==> src/rtl/shifter_pkg.sv <==
// Shared state/direction types for the shift sequencer; no logic, no latency.
// Direction encodings mirror the sign convention of the shift-amount operand.
package shifter_pkg;

    typedef enum logic [1:0] {
        IDLE  = 2'd0,
        SHIFT = 2'd1,
        DONE  = 2'd2
    } state_e;

    typedef enum logic {
        DIR_RIGHT = 1'b0,
        DIR_LEFT  = 1'b1
    } dir_e;

    localparam logic [15:0] SHAMT_LEFT1  = 16'h0001;
    localparam logic [15:0] SHAMT_RIGHT1 = 16'hFFFF;

    // A negative (sign bit set) amount shifts right, anything else shifts left.
    function automatic dir_e dir_of(input logic sign_bit);
        return sign_bit ? DIR_RIGHT : DIR_LEFT;
    endfunction

endpackage

==> src/rtl/shift_step.sv <==
// One-bit shifter, purely combinational (zero latency, no flow control).
// Left always zero-fills; right fills with the old MSB unless logical.
module shift_step
    import shifter_pkg::*;
#(
    parameter int WIDTH = 16
) (
    input  logic [WIDTH-1:0] value,
    input  dir_e             direction,
    input  logic             shiftType,
    output logic [WIDTH-1:0] shifted
);

    always_comb begin
        shifted = value;
        if (direction == DIR_LEFT) begin
            shifted = {value[WIDTH-2:0], 1'b0};
        end else begin
            shifted = {(~shiftType) & value[WIDTH-1], value[WIDTH-1:1]};
        end
    end

endmodule

==> src/rtl/shift_sequencer.sv <==
// Multi-cycle barrel-free shifter: one bit per SHIFT cycle, done pulses count+1 cycles after start.
// start is accepted only in IDLE; requests while busy or in DONE are dropped, never queued.
module shift_sequencer
    import shifter_pkg::*;
#(
    parameter int WIDTH = 16
) (
    input  logic             clk,
    input  logic             reset,
    input  logic             start,
    input  logic [WIDTH-1:0] src,
    input  logic [WIDTH-1:0] shamt,
    input  logic             shiftType,
    output logic             busy,
    output logic             done,
    output logic [WIDTH-1:0] result
);

    localparam int CNT_W = $clog2(WIDTH + 1);
    localparam logic [WIDTH:0] WIDTH_EXT = (WIDTH + 1)'(WIDTH);

    state_e             state_q,  state_d;
    logic [CNT_W-1:0]   count_q,  count_d;
    logic [WIDTH-1:0]   work_q,   work_d;
    dir_e               dir_q,    dir_d;
    logic               type_q,   type_d;
    logic [WIDTH-1:0]   result_q, result_d;

    logic [WIDTH:0]     mag;
    logic [CNT_W-1:0]   count_load;
    logic [WIDTH-1:0]   step_out;

    // Magnitude needs one extra bit so the most negative amount stays positive.
    always_comb begin
        mag = {1'b0, shamt};
        if (shamt[WIDTH-1]) begin
            mag = {1'b0, ~shamt} + {{WIDTH{1'b0}}, 1'b1};
        end
        count_load = (mag > WIDTH_EXT) ? CNT_W'(WIDTH) : CNT_W'(mag);
    end

    shift_step #(
        .WIDTH(WIDTH)
    ) u_step (
        .value    (work_q),
        .direction(dir_q),
        .shiftType(type_q),
        .shifted  (step_out)
    );

    always_comb begin
        state_d  = state_q;
        count_d  = count_q;
        work_d   = work_q;
        dir_d    = dir_q;
        type_d   = type_q;
        result_d = result_q;
        case (state_q)
            IDLE: begin
                if (start) begin
                    work_d = src;
                    dir_d  = dir_of(shamt[WIDTH-1]);
                    type_d = shiftType;
                    count_d = count_load;
                    if (count_load != '0) begin
                        state_d = SHIFT;
                    end else begin
                        state_d  = DONE;
                        result_d = src;
                    end
                end
            end
            SHIFT: begin
                work_d  = step_out;
                count_d = count_q - CNT_W'(1);
                if (count_q == CNT_W'(1)) begin
                    state_d  = DONE;
                    result_d = step_out;
                end
            end
            DONE: begin
                state_d = IDLE;
            end
            default: begin
                state_d = IDLE;
            end
        endcase
    end

    always_ff @(posedge clk) begin
        if (reset) begin
            state_q  <= IDLE;
            count_q  <= '0;
            work_q   <= '0;
            dir_q    <= DIR_RIGHT;
            type_q   <= 1'b0;
            result_q <= '0;
        end else begin
            state_q  <= state_d;
            count_q  <= count_d;
            work_q   <= work_d;
            dir_q    <= dir_d;
            type_q   <= type_d;
            result_q <= result_d;
        end
    end

    assign busy   = (state_q != IDLE);
    assign done   = (state_q == DONE);
    assign result = result_q;

endmodule

==> config.mk <==
export PLATFORM = asap7
export DESIGN_NAME = shift_sequencer
export DESIGN_NICKNAME = d
export VERILOG_FILES = /design/src/rtl/shifter_pkg.sv /design/src/rtl/shift_step.sv /design/src/rtl/shift_sequencer.sv
export SDC_FILE = /design/constraint.sdc
export NUM_CORES = 1
export LEC_CHECK = 0
export BUFFER_PORTS_ARGS = -buffer_cell BUFx3_ASAP7_75t_R
export CAP_MARGIN = 20
export CELL_PAD_IN_SITES_DETAIL_PLACEMENT = 1
export CELL_PAD_IN_SITES_GLOBAL_PLACEMENT = 1
export CORE_MARGIN = 1
export CORE_UTILIZATION = 23
export CORNER = TC
export CTS_CLUSTER_DIAMETER = 30
export DETAILED_ROUTE_END_ITERATION = 8
export MAX_ROUTING_LAYER = M5
export PLACE_DENSITY_LB_ADDON = 0.1
export SYNTH_ARGS = -nofsm -noshare
export SYNTH_HDL_FRONTEND = slang
export SYNTH_SLANG_ARGS = --single-unit
==> constraint.sdc <==
# times in ps, capacitances in fF
create_clock -name clk -period 460 [get_ports clk]
set_input_delay 92 -clock clk [delete_from_list [all_inputs] [get_ports clk]]
set_output_delay 92 -clock clk [all_outputs]
set_load 2 [all_outputs]
==> key figures, run 1 <==
Run status
  – Outcome: finished, final reports clean

Synthesis
  – Post-synthesis sequential area ratio: 32.6%
  – Mean Syn Cell Area: 0.118 um^2
  – Prevailing post-synth register cell: DFFHQNx1
  – Synth top area share: 32.6%
  – Synth Instances: 310
  – #FFs+latches synth: 41
  – Synth warn: 1
  – Top-count cell post-synth: OA211x2
  – Post-synth cell types: 27
  – Mapped Area: around 37 um^2
  – Largest area contributor in the netlist: DFFHQNx1
  – Syn nets: 346
  – Ys async rst share: 0%
  – Most frequent cells after synthesis: OA211x2, NAND2x1, DFFHQNx1, INVx1, AO21x1
  – Area contributors post-synth: DFFHQNx1, OA211x2, NAND2x1, AO21x1, INVx1

Timing
  – Final setup TNS: 0 ps
  – Max Freq: 2.85 GHz
  – Final setup viols: 0
  – RSZ-0062 raised after global routing: no
  – Max Slew Vio Count: 0
  – Worst slew margin: 27.8%
  – Worst-margin pin slew: 231 ps
  – Final Hold Viols: 0
  – Final Cycle Share: 76.4%
  – Setup Skew: 3.70 ps
  – Final min period: ~350 ps

Clocking
  – CTS tree: done
  – CTS Hold Buffers Added: 0
  – CTS buffer count: 5
  – Worst-Skew Late Latency: around 59 ps
  – # resized after CTS: 0
  – Clock Sink Count: 41
  – Post-CTS setup buffer count: 0
  – Clk slew on worst S/H paths: 25 ps
  – Max H-tree Level: 2
  – Clock Path Buffers: 2
  – Clock root cell: BUFx4

Floorplanning
  – Starting density of the core: 23.5%
  – Die Span X: approximately 15 um
  – Std cell rows: 46
  – Die span in y: 14.6 um
  – Die ar.: 214 um^2
  – IO Pins: 54
  – Core area: 156 um^2

Cells and area
  – Diode count: 0
  – Area growth syn-to-layout: 18.0%
  – Share of layout cells above drive strength 1: 39.8%
  – NumNets Final: 389

Pwr
  – Sequential share of power: 45.1%
  – Power share of the clock group: 20.8%
  – Overall Power: 305 uW
  – Combinational share of power: 34.1%
  – Switching pwr: 99.2 uW
  – Pleak: 0.0362 uW
  – Peak VDD IR: between 1 and 1.5 mV
  – Sw frac: about a third
  – PD cells: 7040 nW/um^2
  – Internal power component: between 200 and 250 uW

Place
  – Placer Congestion: 0.529
  – DP HPWL: ~630 um
  – Buffers on Ports: 53

Route
  – DRT iter0 DRCs: between 40 and 50
  – M3 WL post-DR: ~420 um
  – M4 WL post-DR: between 40 and 50 um
  – Drt via density: 6.23
  – Vias: 2,777
  – Residual DRC count: 0
  – Wire length on M2: 372 um
  – DR WL/cell: 1.97 um
  – Total wire length: 878 um
  – Post-DRT Antenna Nets: 0
  – Detailed Routing Iterations Pass 1: 4

Critical path
  – Reg2Reg Depth: 7
  – CP Buf/Inv Count: 2
  – Worst path depth: 9
  – Max incr delay on CP: 51 ps
  – R2R setup slack: 121 ps
  – CP Launch Type: input port
  – Cells along the critical path: BUFx3, OR4x1, OR3x2, OR4x1, AND3x1, OR3x1, BUFx6f, NAND2x1, OA211x2
  – Largest delay share family, worst path: simple AND/OR/NAND/NOR gates
  – CP endpoint kind: register
  – Critical path's slowest cell: OR3x2
  – Max Fanout on Critical Path: 33
  – Worst EP arrival: 397 ps
  – CP required: 506 ps
  – WS Path Type: in2reg
  – Most frequent cell on the critical path: OR4x1

Global route
  – Largest net degree at the start of global routing: 40
  – GRT overflow: 0
  – Number of global-route vias before repair: 2,831
  – Total GRT Usage: 6.90%
  – Global-route wire length before repair: approximately 1400 um

Min path
  – Worst hold path type: in2reg
  – Hold depth: 2

Job
  – Max-cap viol count: 0
## cell type report
cell class / count / area [um^2]
Timing Repair Buffer: 57 / 5.04
Inverter: 41 / 1.79
Sequential cell: 41 / 12.0
Clock buffer: 7 / 0.700
Clock inverter: 1 / 0.0729
Tap cell: 92 / 2.68
Fill cell: 880 / 113
Multi-Input combinational cell: 207 / 21.1
## metal layers
| metal | track usage (%) | share of wire (%) |
|---|---|---|
| M2 | 11.4 | 42 |
| M3 | 10.4 | 47 |
| M4 | 1.90 | 5.5 |
| M5 | 2.21 | 4.8 |
| M6 | - | 0 |
| M7 | - | 0 |
## metrics by stage
step	instances	setup WS [ps]	util [%]	area, um^2	hold WS, ps
2_1_floorplan	310	79.6	-	36.7	74.1
3_3_place_gp	438	43.7	27.2	42.5	75.5
3_5_place_dp	438	45.6	27.2	42.5	75.9
5_1_grt	446	102	27.7	43.3	41.1
6_report	446	109	27.7	43.3	45.8
4_1_cts	446	115	27.7	43.3	42.1
## final timing paths
path / startpoint / endpoint
hold reg to reg: type_q / type_q
hold / removal: reset / state_q[1]
setup / recovery: shamt[4] / result[0]
setup reg to reg: state_q[0] / result[2]
## sequential cells by signal, summed over array words and instances, names as in the netlist
| name | cells |
|---|---|
| result | 16 |
| work_q | 16 |
| count_q | 5 |
| state_q | 2 |
| dir_q | 1 |
| type_q | 1 |
## power by group through the flow
stage	logic, uW	registers, uW	clock network [uW]
after floorplan	84.3	140	0
after global placement	105	142	0
after detailed placement	105	142	0
after CTS	106	138	66.5
after global routing	111	139	69.4
final	104	138	63.6
## layout by cell type (no fill, tap or decap), drive strengths merged
cell,n
DFFHQN,41
BUF,64
AO221,2
AO21,23
OR4,5
AOI211,1
OAI21,6
INV,42
AO32,3
AND4,2
NAND2,51
OR3,11
OA211,53
XNOR2,3
XOR2,2
AND3,13
AND2,6
NOR2,6
OR2,2
OR5,4
AOI21,6
OA21,8
## cells by family after synthesis
kind of cell | Yosys count | synth area share [%]
AOI/OAI and AO/OA | 102 | 30.6
and+or+nand+nor | 100 | 24.6
buffers and inverters | 62 | 10.0
DFF | 41 | 32.6
xor gates and xnor gates | 5 | 2.18
(Power assumes the default switching activity.)
==> inputs of run 2 (changes only) <==
--- a/config.mk
+++ b/config.mk
@@ -5,6 +5,7 @@
 export SDC_FILE = /design/constraint.sdc
 export NUM_CORES = 1
 export LEC_CHECK = 0
+export ABC_AREA = 1
 export BUFFER_PORTS_ARGS = -buffer_cell BUFx3_ASAP7_75t_R
 export CAP_MARGIN = 20
 export CELL_PAD_IN_SITES_DETAIL_PLACEMENT = 1
==> constraint.sdc (replaced) <==
# times in ps, capacitances in fF
create_clock -name clk -period 320 [get_ports clk]
set_input_delay 64 -clock clk [delete_from_list [all_inputs] [get_ports clk]]
set_output_delay 64 -clock clk [all_outputs]
set_load 2 [all_outputs]
==> run 2 against run 1 <==
  * Area after synthesis rose by 10%
  * Flip-flop and latch count did not move
  * Setup slack got worse by 75 ps
  * Total power rose by 59%
  * Sequential power rose by 46%
  * Critical path depth fell by 1
  * Non-clock buffer count rose by 11
  * Core utilization rose by 0.44 points
  * First-iteration DRC count fell by 60%
  * Final area rose by 11%
==> key figures, run 2 <==
Job
  – Max-cap viol count: 0 (unchanged)

Critical path
  – CP endpoint kind: register
  – Reg2Reg Depth: 8 (+1)
  – CP required: 364 ps (-142 ps)
  – CP Buf/Inv Count: 1 (-1)
  – Worst path depth: 8 (-1)
  – Largest delay share family, worst path: simple AND/OR/NAND/NOR gates
  – Critical path's slowest cell: DFFHQNx1
  – CP Launch Type: register
  – Most frequent cell on the critical path: AND2x2
  – WS Path Type: reg2reg
  – Worst EP arrival: 330 ps (-67 ps)
  – Max Fanout on Critical Path: 9 (-73%)
  – Max incr delay on CP: 70 ps (+18 ps)
  – Cells along the critical path: AND2x2, NAND2x1, AND2x2, AND2x2, OAI21x1, BUFx3, AO21x1, AOI21x1

Synthesis
  – Mean Syn Cell Area: 0.120 um^2 (+1.6%)
  – Most frequent cells after synthesis: AO21x1, INVx1, AOI21x1
  – Area contributors post-synth: DFFHQNx1, AO21x1, AOI21x1, INVx1, OA21x2
  – Syn nets: 372 (+7.5%)
  – Prevailing post-synth register cell: DFFHQNx1
  – Post-synth cell types: 31 (+15%)
  – Synth warn: 1 (unchanged)
  – Post-synthesis sequential area ratio: 29.6% (-3.0 points)
  – Ys async rst share: 0% (unchanged)
  – Synth Instances: 336 (+8.4%)
  – Largest area contributor in the netlist: DFFHQNx1
  – Top-count cell post-synth: AO21x1
  – Synth top area share: 29.6% (-3.0 points)
  – Mapped Area: 40.4 um^2 (+10%)
  – #FFs+latches synth: 41 (unchanged)

Place
  – DP HPWL: 730 um (+17%)
  – Placed cell areas: 47.5 um^2 (+12%)
  – Buffers on Ports: 53 (unchanged)
  – Placer Congestion: 0.544 (+2.9%)

Cells and area
  – Commonest non-fill, non-tap cells in the layout: AO21x1, BUFx3, INVx1
  – Diode count: 0 (unchanged)
  – Area growth syn-to-layout: 19.4%
  – Post-route cell area: 48.3 um^2 (+11%)
  – Fill count: 945 (+7.4%)
  – Most common cell after layout, fill and taps aside: AO21x1
  – Final Core Density: 28.2% (+0.44 points)
  – Share of layout cells above drive strength 1: 32.7% (-7.1 points)
  – NumNets Final: 429 (+10%)

Route
  – Drt via density: 6.10 (-2.0%)
  – Post-DRT Antenna Nets: 0 (unchanged)
  – DRT iter0 DRCs: 19 (-60%)
  – Total wire length: 975 um (+11%)
  – Detailed Routing Iterations Pass 1: 2 (-2)
  – DR WL/cell: 1.99 um (+1.1%)
  – Residual DRC count: 0 (unchanged)
  – Vias: 2,990 (+7.7%)

Timing
  – Setup Skew: 4.44 ps (+0.741 ps)
  – Final min period: about 290 ps
  – Max Slew Vio Count: 0 (unchanged)
  – Worst-margin pin slew: 124 ps (-107 ps)
  – Worst slew margin: 61.3% (+33 points)
  – Final Cycle Share: 89.4%
  – Max Freq: 3.49 GHz
  – Final setup viols: 0 (unchanged)
  – Final setup TNS: 0 ps (unchanged)
  – Hold WS: 31.5 ps (-14.3 ps)
  – RSZ-0062 raised after global routing: no
  – Final Hold Viols: 0 (unchanged)

Clocking
  – Clk slew on worst S/H paths: 26 ps (about the same)
  – CTS tree: done
  – Post-CTS setup buffer count: 0 (unchanged)
  – Max H-tree Level: 2 (unchanged)
  – CTS Hold Buffers Added: 0 (unchanged)
  – CTS buffer count: 5 (unchanged)
  – Worst-Skew Late Latency: 58 ps (about the same)
  – Clock Sink Count: 41 (unchanged)
  – Clock Path Buffers: 2 (unchanged)
  – Clock root cell: BUFx4
  – # resized after CTS: 0 (unchanged)

Pwr
  – Peak VDD IR: 2.00 mV (+60%)
  – Pleak: 0.0387 uW (+6.8%)
  – PD cells: 10,000 nW/um^2 (+43%)

Min path
  – Hold depth: 3 (+1)
  – Worst hold path type: in2reg

Run status
  – Outcome: finished, final reports clean

Floorplanning
  – Die Span X: 15.3 um (+4.3%)
  – Die ar.: 233 um^2 (+8.7%)
  – Starting density of the core: 23.6% (+0.095 points)
  – IO Pins: 54 (unchanged)
  – Die span in y: 15.3 um (+4.3%)
  – Std cell rows: 48 (+4.3%)
  – Core area: 171 um^2 (+9.7%)

Global route
  – Largest net degree at the start of global routing: 41 (+2.5%)
  – Number of global-route vias before repair: 3,120 (+10%)
  – Global-route wire length before repair: 1560 um (+10%)
  – Total GRT Usage: 6.84% (-0.056 points)
  – GRT overflow: 0 (unchanged)
-- run 2: metrics by stage --
stage          total power [uW]  setup slack, ps  std cells
2_1_floorplan               357             32.6        336
3_3_place_gp                403             9.42        482
3_5_place_dp                403             4.94        482
4_1_cts                     491             32.1        490
5_1_grt                     505             20.5        490
6_report                    484             33.9        490
-- run 2: worst register-to-register path, stage delays in order, from the launching register on --
cell      delay (ps)
DFFHQNx1          70
AND2x2            33
NAND2x1           21
AND2x2            30
AND2x2            22
OAI21x1           20
BUFx3             36
AO21x1            29
AOI21x1           13
-- run 2: final cells by class --
| cell class | instances | area, um^2 | share of cell area [%] |
|---|---|---|---|
| clock buffers | 7 | 0.700 | 1.45 |
| clock inverters | 1 | 0.0729 | 0.151 |
| inverters | 49 | 2.23 | 4.62 |
| multi-input cells | 228 | 24.5 | 50.8 |
| flip-flops and latches | 41 | 12.0 | 24.8 |
| well taps | 96 | 2.80 | 5.80 |
| repair buffers | 68 | 6.01 | 12.4 |
-- run 2: final timing paths --
path / startpoint / end / slack [ps]
worst min register to register: result[0] / result[0] / 53
worst min-delay path: src[14] / work_q[14] / 32
worst max register to register: state_q[1] / result[14] / 34
worst max-delay path: state_q[1] / result[14] / 34
-- run 2: cell families after synthesis --
family	count (synthesis)	share of synthesized area, %
AOI/OAI and AO/OA	150	37.7
and+or+nand+nor	67	18.5
buffers and inverters	67	9.84
DFF	41	29.6
xor gates and xnor gates	11	4.36
-- run 2: metal layers --
metal / wire length [um] / up-vias / track usage, % / part of all wire (%)
M4: 41 / 33 / 1.39 / 4.2
M1: - / 1233 / - / -
M7: 0 / - / - / 0
M3: 450 / 91 / 10.3 / 46
M5: 36 / 0 / 1.61 / 3.7
M6: 0 / 0 / - / 0
M2: 446 / 1633 / 12.2 / 46
-- run 2: power by group --
part	leakage [uW]	switching [uW]	total (uW)	internal, uW
sequential	0.00924	16.3	202	186
combinational	0.0286	103	191	88.5
clock	0.000878	52.8	91.2	38.4
==> inputs of run 3 (changes only) <==
--- a/config.mk
+++ b/config.mk
@@ -11,7 +11,7 @@
 export CELL_PAD_IN_SITES_DETAIL_PLACEMENT = 1
 export CELL_PAD_IN_SITES_GLOBAL_PLACEMENT = 1
 export CORE_MARGIN = 1
-export CORE_UTILIZATION = 23
+export CORE_UTILIZATION = 40
 export CORNER = TC
 export CTS_CLUSTER_DIAMETER = 30
 export DETAILED_ROUTE_END_ITERATION = 8
==> run 3 against run 2 <==
  * Fmax fell by 1.3%
  * Highest routed layer unchanged
  * Flip-flop and latch count did not move
  * Via count decreased by 1.5%
  * Sequential power barely moved
  * Critical endpoint is now result[15]
  * Die area fell by 38%
  * Critical path depth increased by 1
  * First-iteration DRC count grew to 3.3 times the previous value
  * Routed wire length is 15% lower
  * Clock power barely moved
  * Core utilization is 21 points higher
  * Combinational power barely moved
  * Largest cell class unchanged
  * Clock skew rose by 1.9 ps
==> key figures, run 3 (synthesized netlist as in run 2, its figures left out) <==
Cells and area
  – NumNets Final: 425 (-0.93%)
  – Multi-input combinational cell area: 24.5 um^2 (unchanged)
  – Register area: 12.0 um^2 (unchanged)
  – Diode count: 0 (unchanged)
  – Commonest non-fill, non-tap cells in the layout: AO21x1, BUFx3, INVx1
  – Most common cell after layout, fill and taps aside: AO21x1
  – Area growth syn-to-layout: 17.1%
  – Fill count: 692 (-27%)
  – Share of layout cells above drive strength 1: 32.1% (-0.69 points)

Pwr
  – Pleak: 0.0385 uW (-0.56%)
  – Switching pwr: 171 uW (-0.32%)
  – Power share of the clock group: 18.9% (about the same)
  – PD cells: 10,200 nW/um^2 (+1.2%)
  – Sw frac: 35.6% (+0.15 points)
  – Internal power component: 310 uW (-0.96%)
  – Peak VDD IR: 2.88 mV (+44%)
  – Combinational share of power: 39.2% (-0.3 points)
  – Sequential share of power: 41.8% (about the same)

Route
  – Vias: 2,946 (-1.5%)
  – Post-DRT Antenna Nets: 0 (unchanged)
  – Detailed Routing Iterations Pass 1: 3 (+1)
  – Residual DRC count: 0 (unchanged)
  – M4 WL post-DR: 44 um (+7.3%)
  – Drt via density: 6.38 (+4.5%)
  – DRT iter0 DRCs: 63 (+44)
  – Total wire length: 829 um (-15%)
  – M3 WL post-DR: 400 um (-11%)
  – Wire length on M2: 358 um (-20%)
  – DR WL/cell: 1.79 um (-9.8%)

Timing
  – Final min period: 290 ps (+3.75 ps)
  – Worst slew margin: 63.5% (+2.2 points)
  – RSZ-0062 raised after global routing: no
  – Final Hold Viols: 0 (unchanged)
  – Setup Skew: 6.30 ps (+1.85 ps)
  – Final setup viols: 0 (unchanged)
  – Final setup TNS: 0 ps (unchanged)
  – Worst-margin pin slew: 117 ps (-7.06 ps)
  – Max Slew Vio Count: 0 (unchanged)
  – Hold WS: 25.2 ps (-6.38 ps)
  – Final Cycle Share: 90.6% (+1.2 points)
  – Max Freq: 3.45 GHz (-1.3%)

Floorplanning
  – Starting density of the core: 41.7% (+18 points)
  – Core area: 97.1 um^2 (-43%)
  – Die span in y: 12.1 um (-21%)
  – IO Pins: 54 (unchanged)
  – Die Span X: 12.1 um (-21%)
  – Std cell rows: 36 (-25%)
  – Die ar.: 145 um^2 (-38%)

Clocking
  – CTS Hold Buffers Added: 0 (unchanged)
  – Max H-tree Level: 2 (unchanged)
  – Clk slew on worst S/H paths: 42 ps (+16 ps)
  – Worst-Skew Late Latency: 56 ps (about the same)
  – Clock root cell: BUFx2
  – Post-CTS setup buffer count: 0 (unchanged)
  – CTS tree: done
  – CTS buffer count: 5 (unchanged)
  – Clock Path Buffers: 2 (unchanged)
  – # resized after CTS: 0 (unchanged)
  – Clock Sink Count: 41 (unchanged)

Critical path
  – CP endpoint: result[15]
  – CP required: 361 ps (-2 ps)
  – Reg2Reg Depth: 9 (+1)
  – Max Fanout on Critical Path: 16 (+7)
  – Crit path launch: state_q[0]
  – Worst R2R Start: state_q[0]
  – R2R setup slack: 30 ps (-4 ps)
  – R2r endpoint: result[15]
  – Worst EP arrival: 331 ps (about the same)
  – CP endpoint kind: register
  – WS Path Type: reg2reg
  – CP Launch Type: register

Global route
  – Largest net degree at the start of global routing: 41 (unchanged)
  – Total GRT Usage: 9.26% (+2.4 points)
  – GRT overflow: 0 (unchanged)
  – Number of global-route vias before repair: 2,976 (-4.6%)
  – Global-route wire length before repair: 1370 um (-12%)

Job
  – Max-cap viol count: 0 (unchanged)

Min path
  – Worst hold path type: in2reg

Place
  – Buffers on Ports: 53 (unchanged)
  – DP HPWL: 633 um (-13%)
  – Placer Congestion: 0.532 (-2.2%)

Run status
  – Outcome: finished, final reports clean
run 3: per-layer routing:
metal	track usage [%]	up-vias	share of wire (%)
M4	1.85	33	5.3
M1	-	1225	-
M2	17.0	1571	43
M7	-	-	0
M5	1.85	0	3.1
M6	-	0	0
M3	13.9	117	48
run 3: area by class of cell:
cell class	instances	area share [%]
Clock buffer	7	1.45
Clock inverter	1	0.216
Timing Repair Buffer	64	12.2
Multi-Input combinational cell	228	51.8
Inverter	49	4.71
Sequential cell	41	25.2
Tap cell	72	4.43
run 3: critical path, cell delays in order, from the launching register on:
cell	delay [ps]
DFFHQNx1	70
INVx1	23
AND2x4	25
INVx3	12
AO21x1	23
AND2x2	24
OAI21x1	20
BUFx6f	30
AO21x1	29
AOI21x1	13
run 3: worst min path at each step:
stage | start | end | cells past startpoint
4_1_cts | src[14] | work_q[14] | 3
5_1_grt | src[14] | result[14] | 3
3_3_place_gp | result[3] | result[3] | 1
6_report | src[14] | work_q[14] | 3
2_1_floorplan | result[0] | result[0] | 1
3_5_place_dp | result[3] | result[3] | 1
run 3: power groups by stage:
stage	clock network, uW	logic [uW]	registers [uW]
5_1_grt	96.6	199	203
4_1_cts	92.2	191	201
3_5_place_dp	0	191	208
2_1_floorplan	0	150	206
3_3_place_gp	0	190	208
6_report	91.1	189	201
run 3: stage by stage:
stage               cells  util [%]  worst slack [ps]  area, um^2  total power, uW
finish                462      48.8              30.1        47.4              481
floorplan             336         -              32.6        40.4              357
CTS                   462      48.8              31.3        47.4              484
detailed placement    454      48.0              4.38        46.6              399
global route          462      48.8              16.9        47.4              498
global placement      454      48.0              10.6        46.6              398
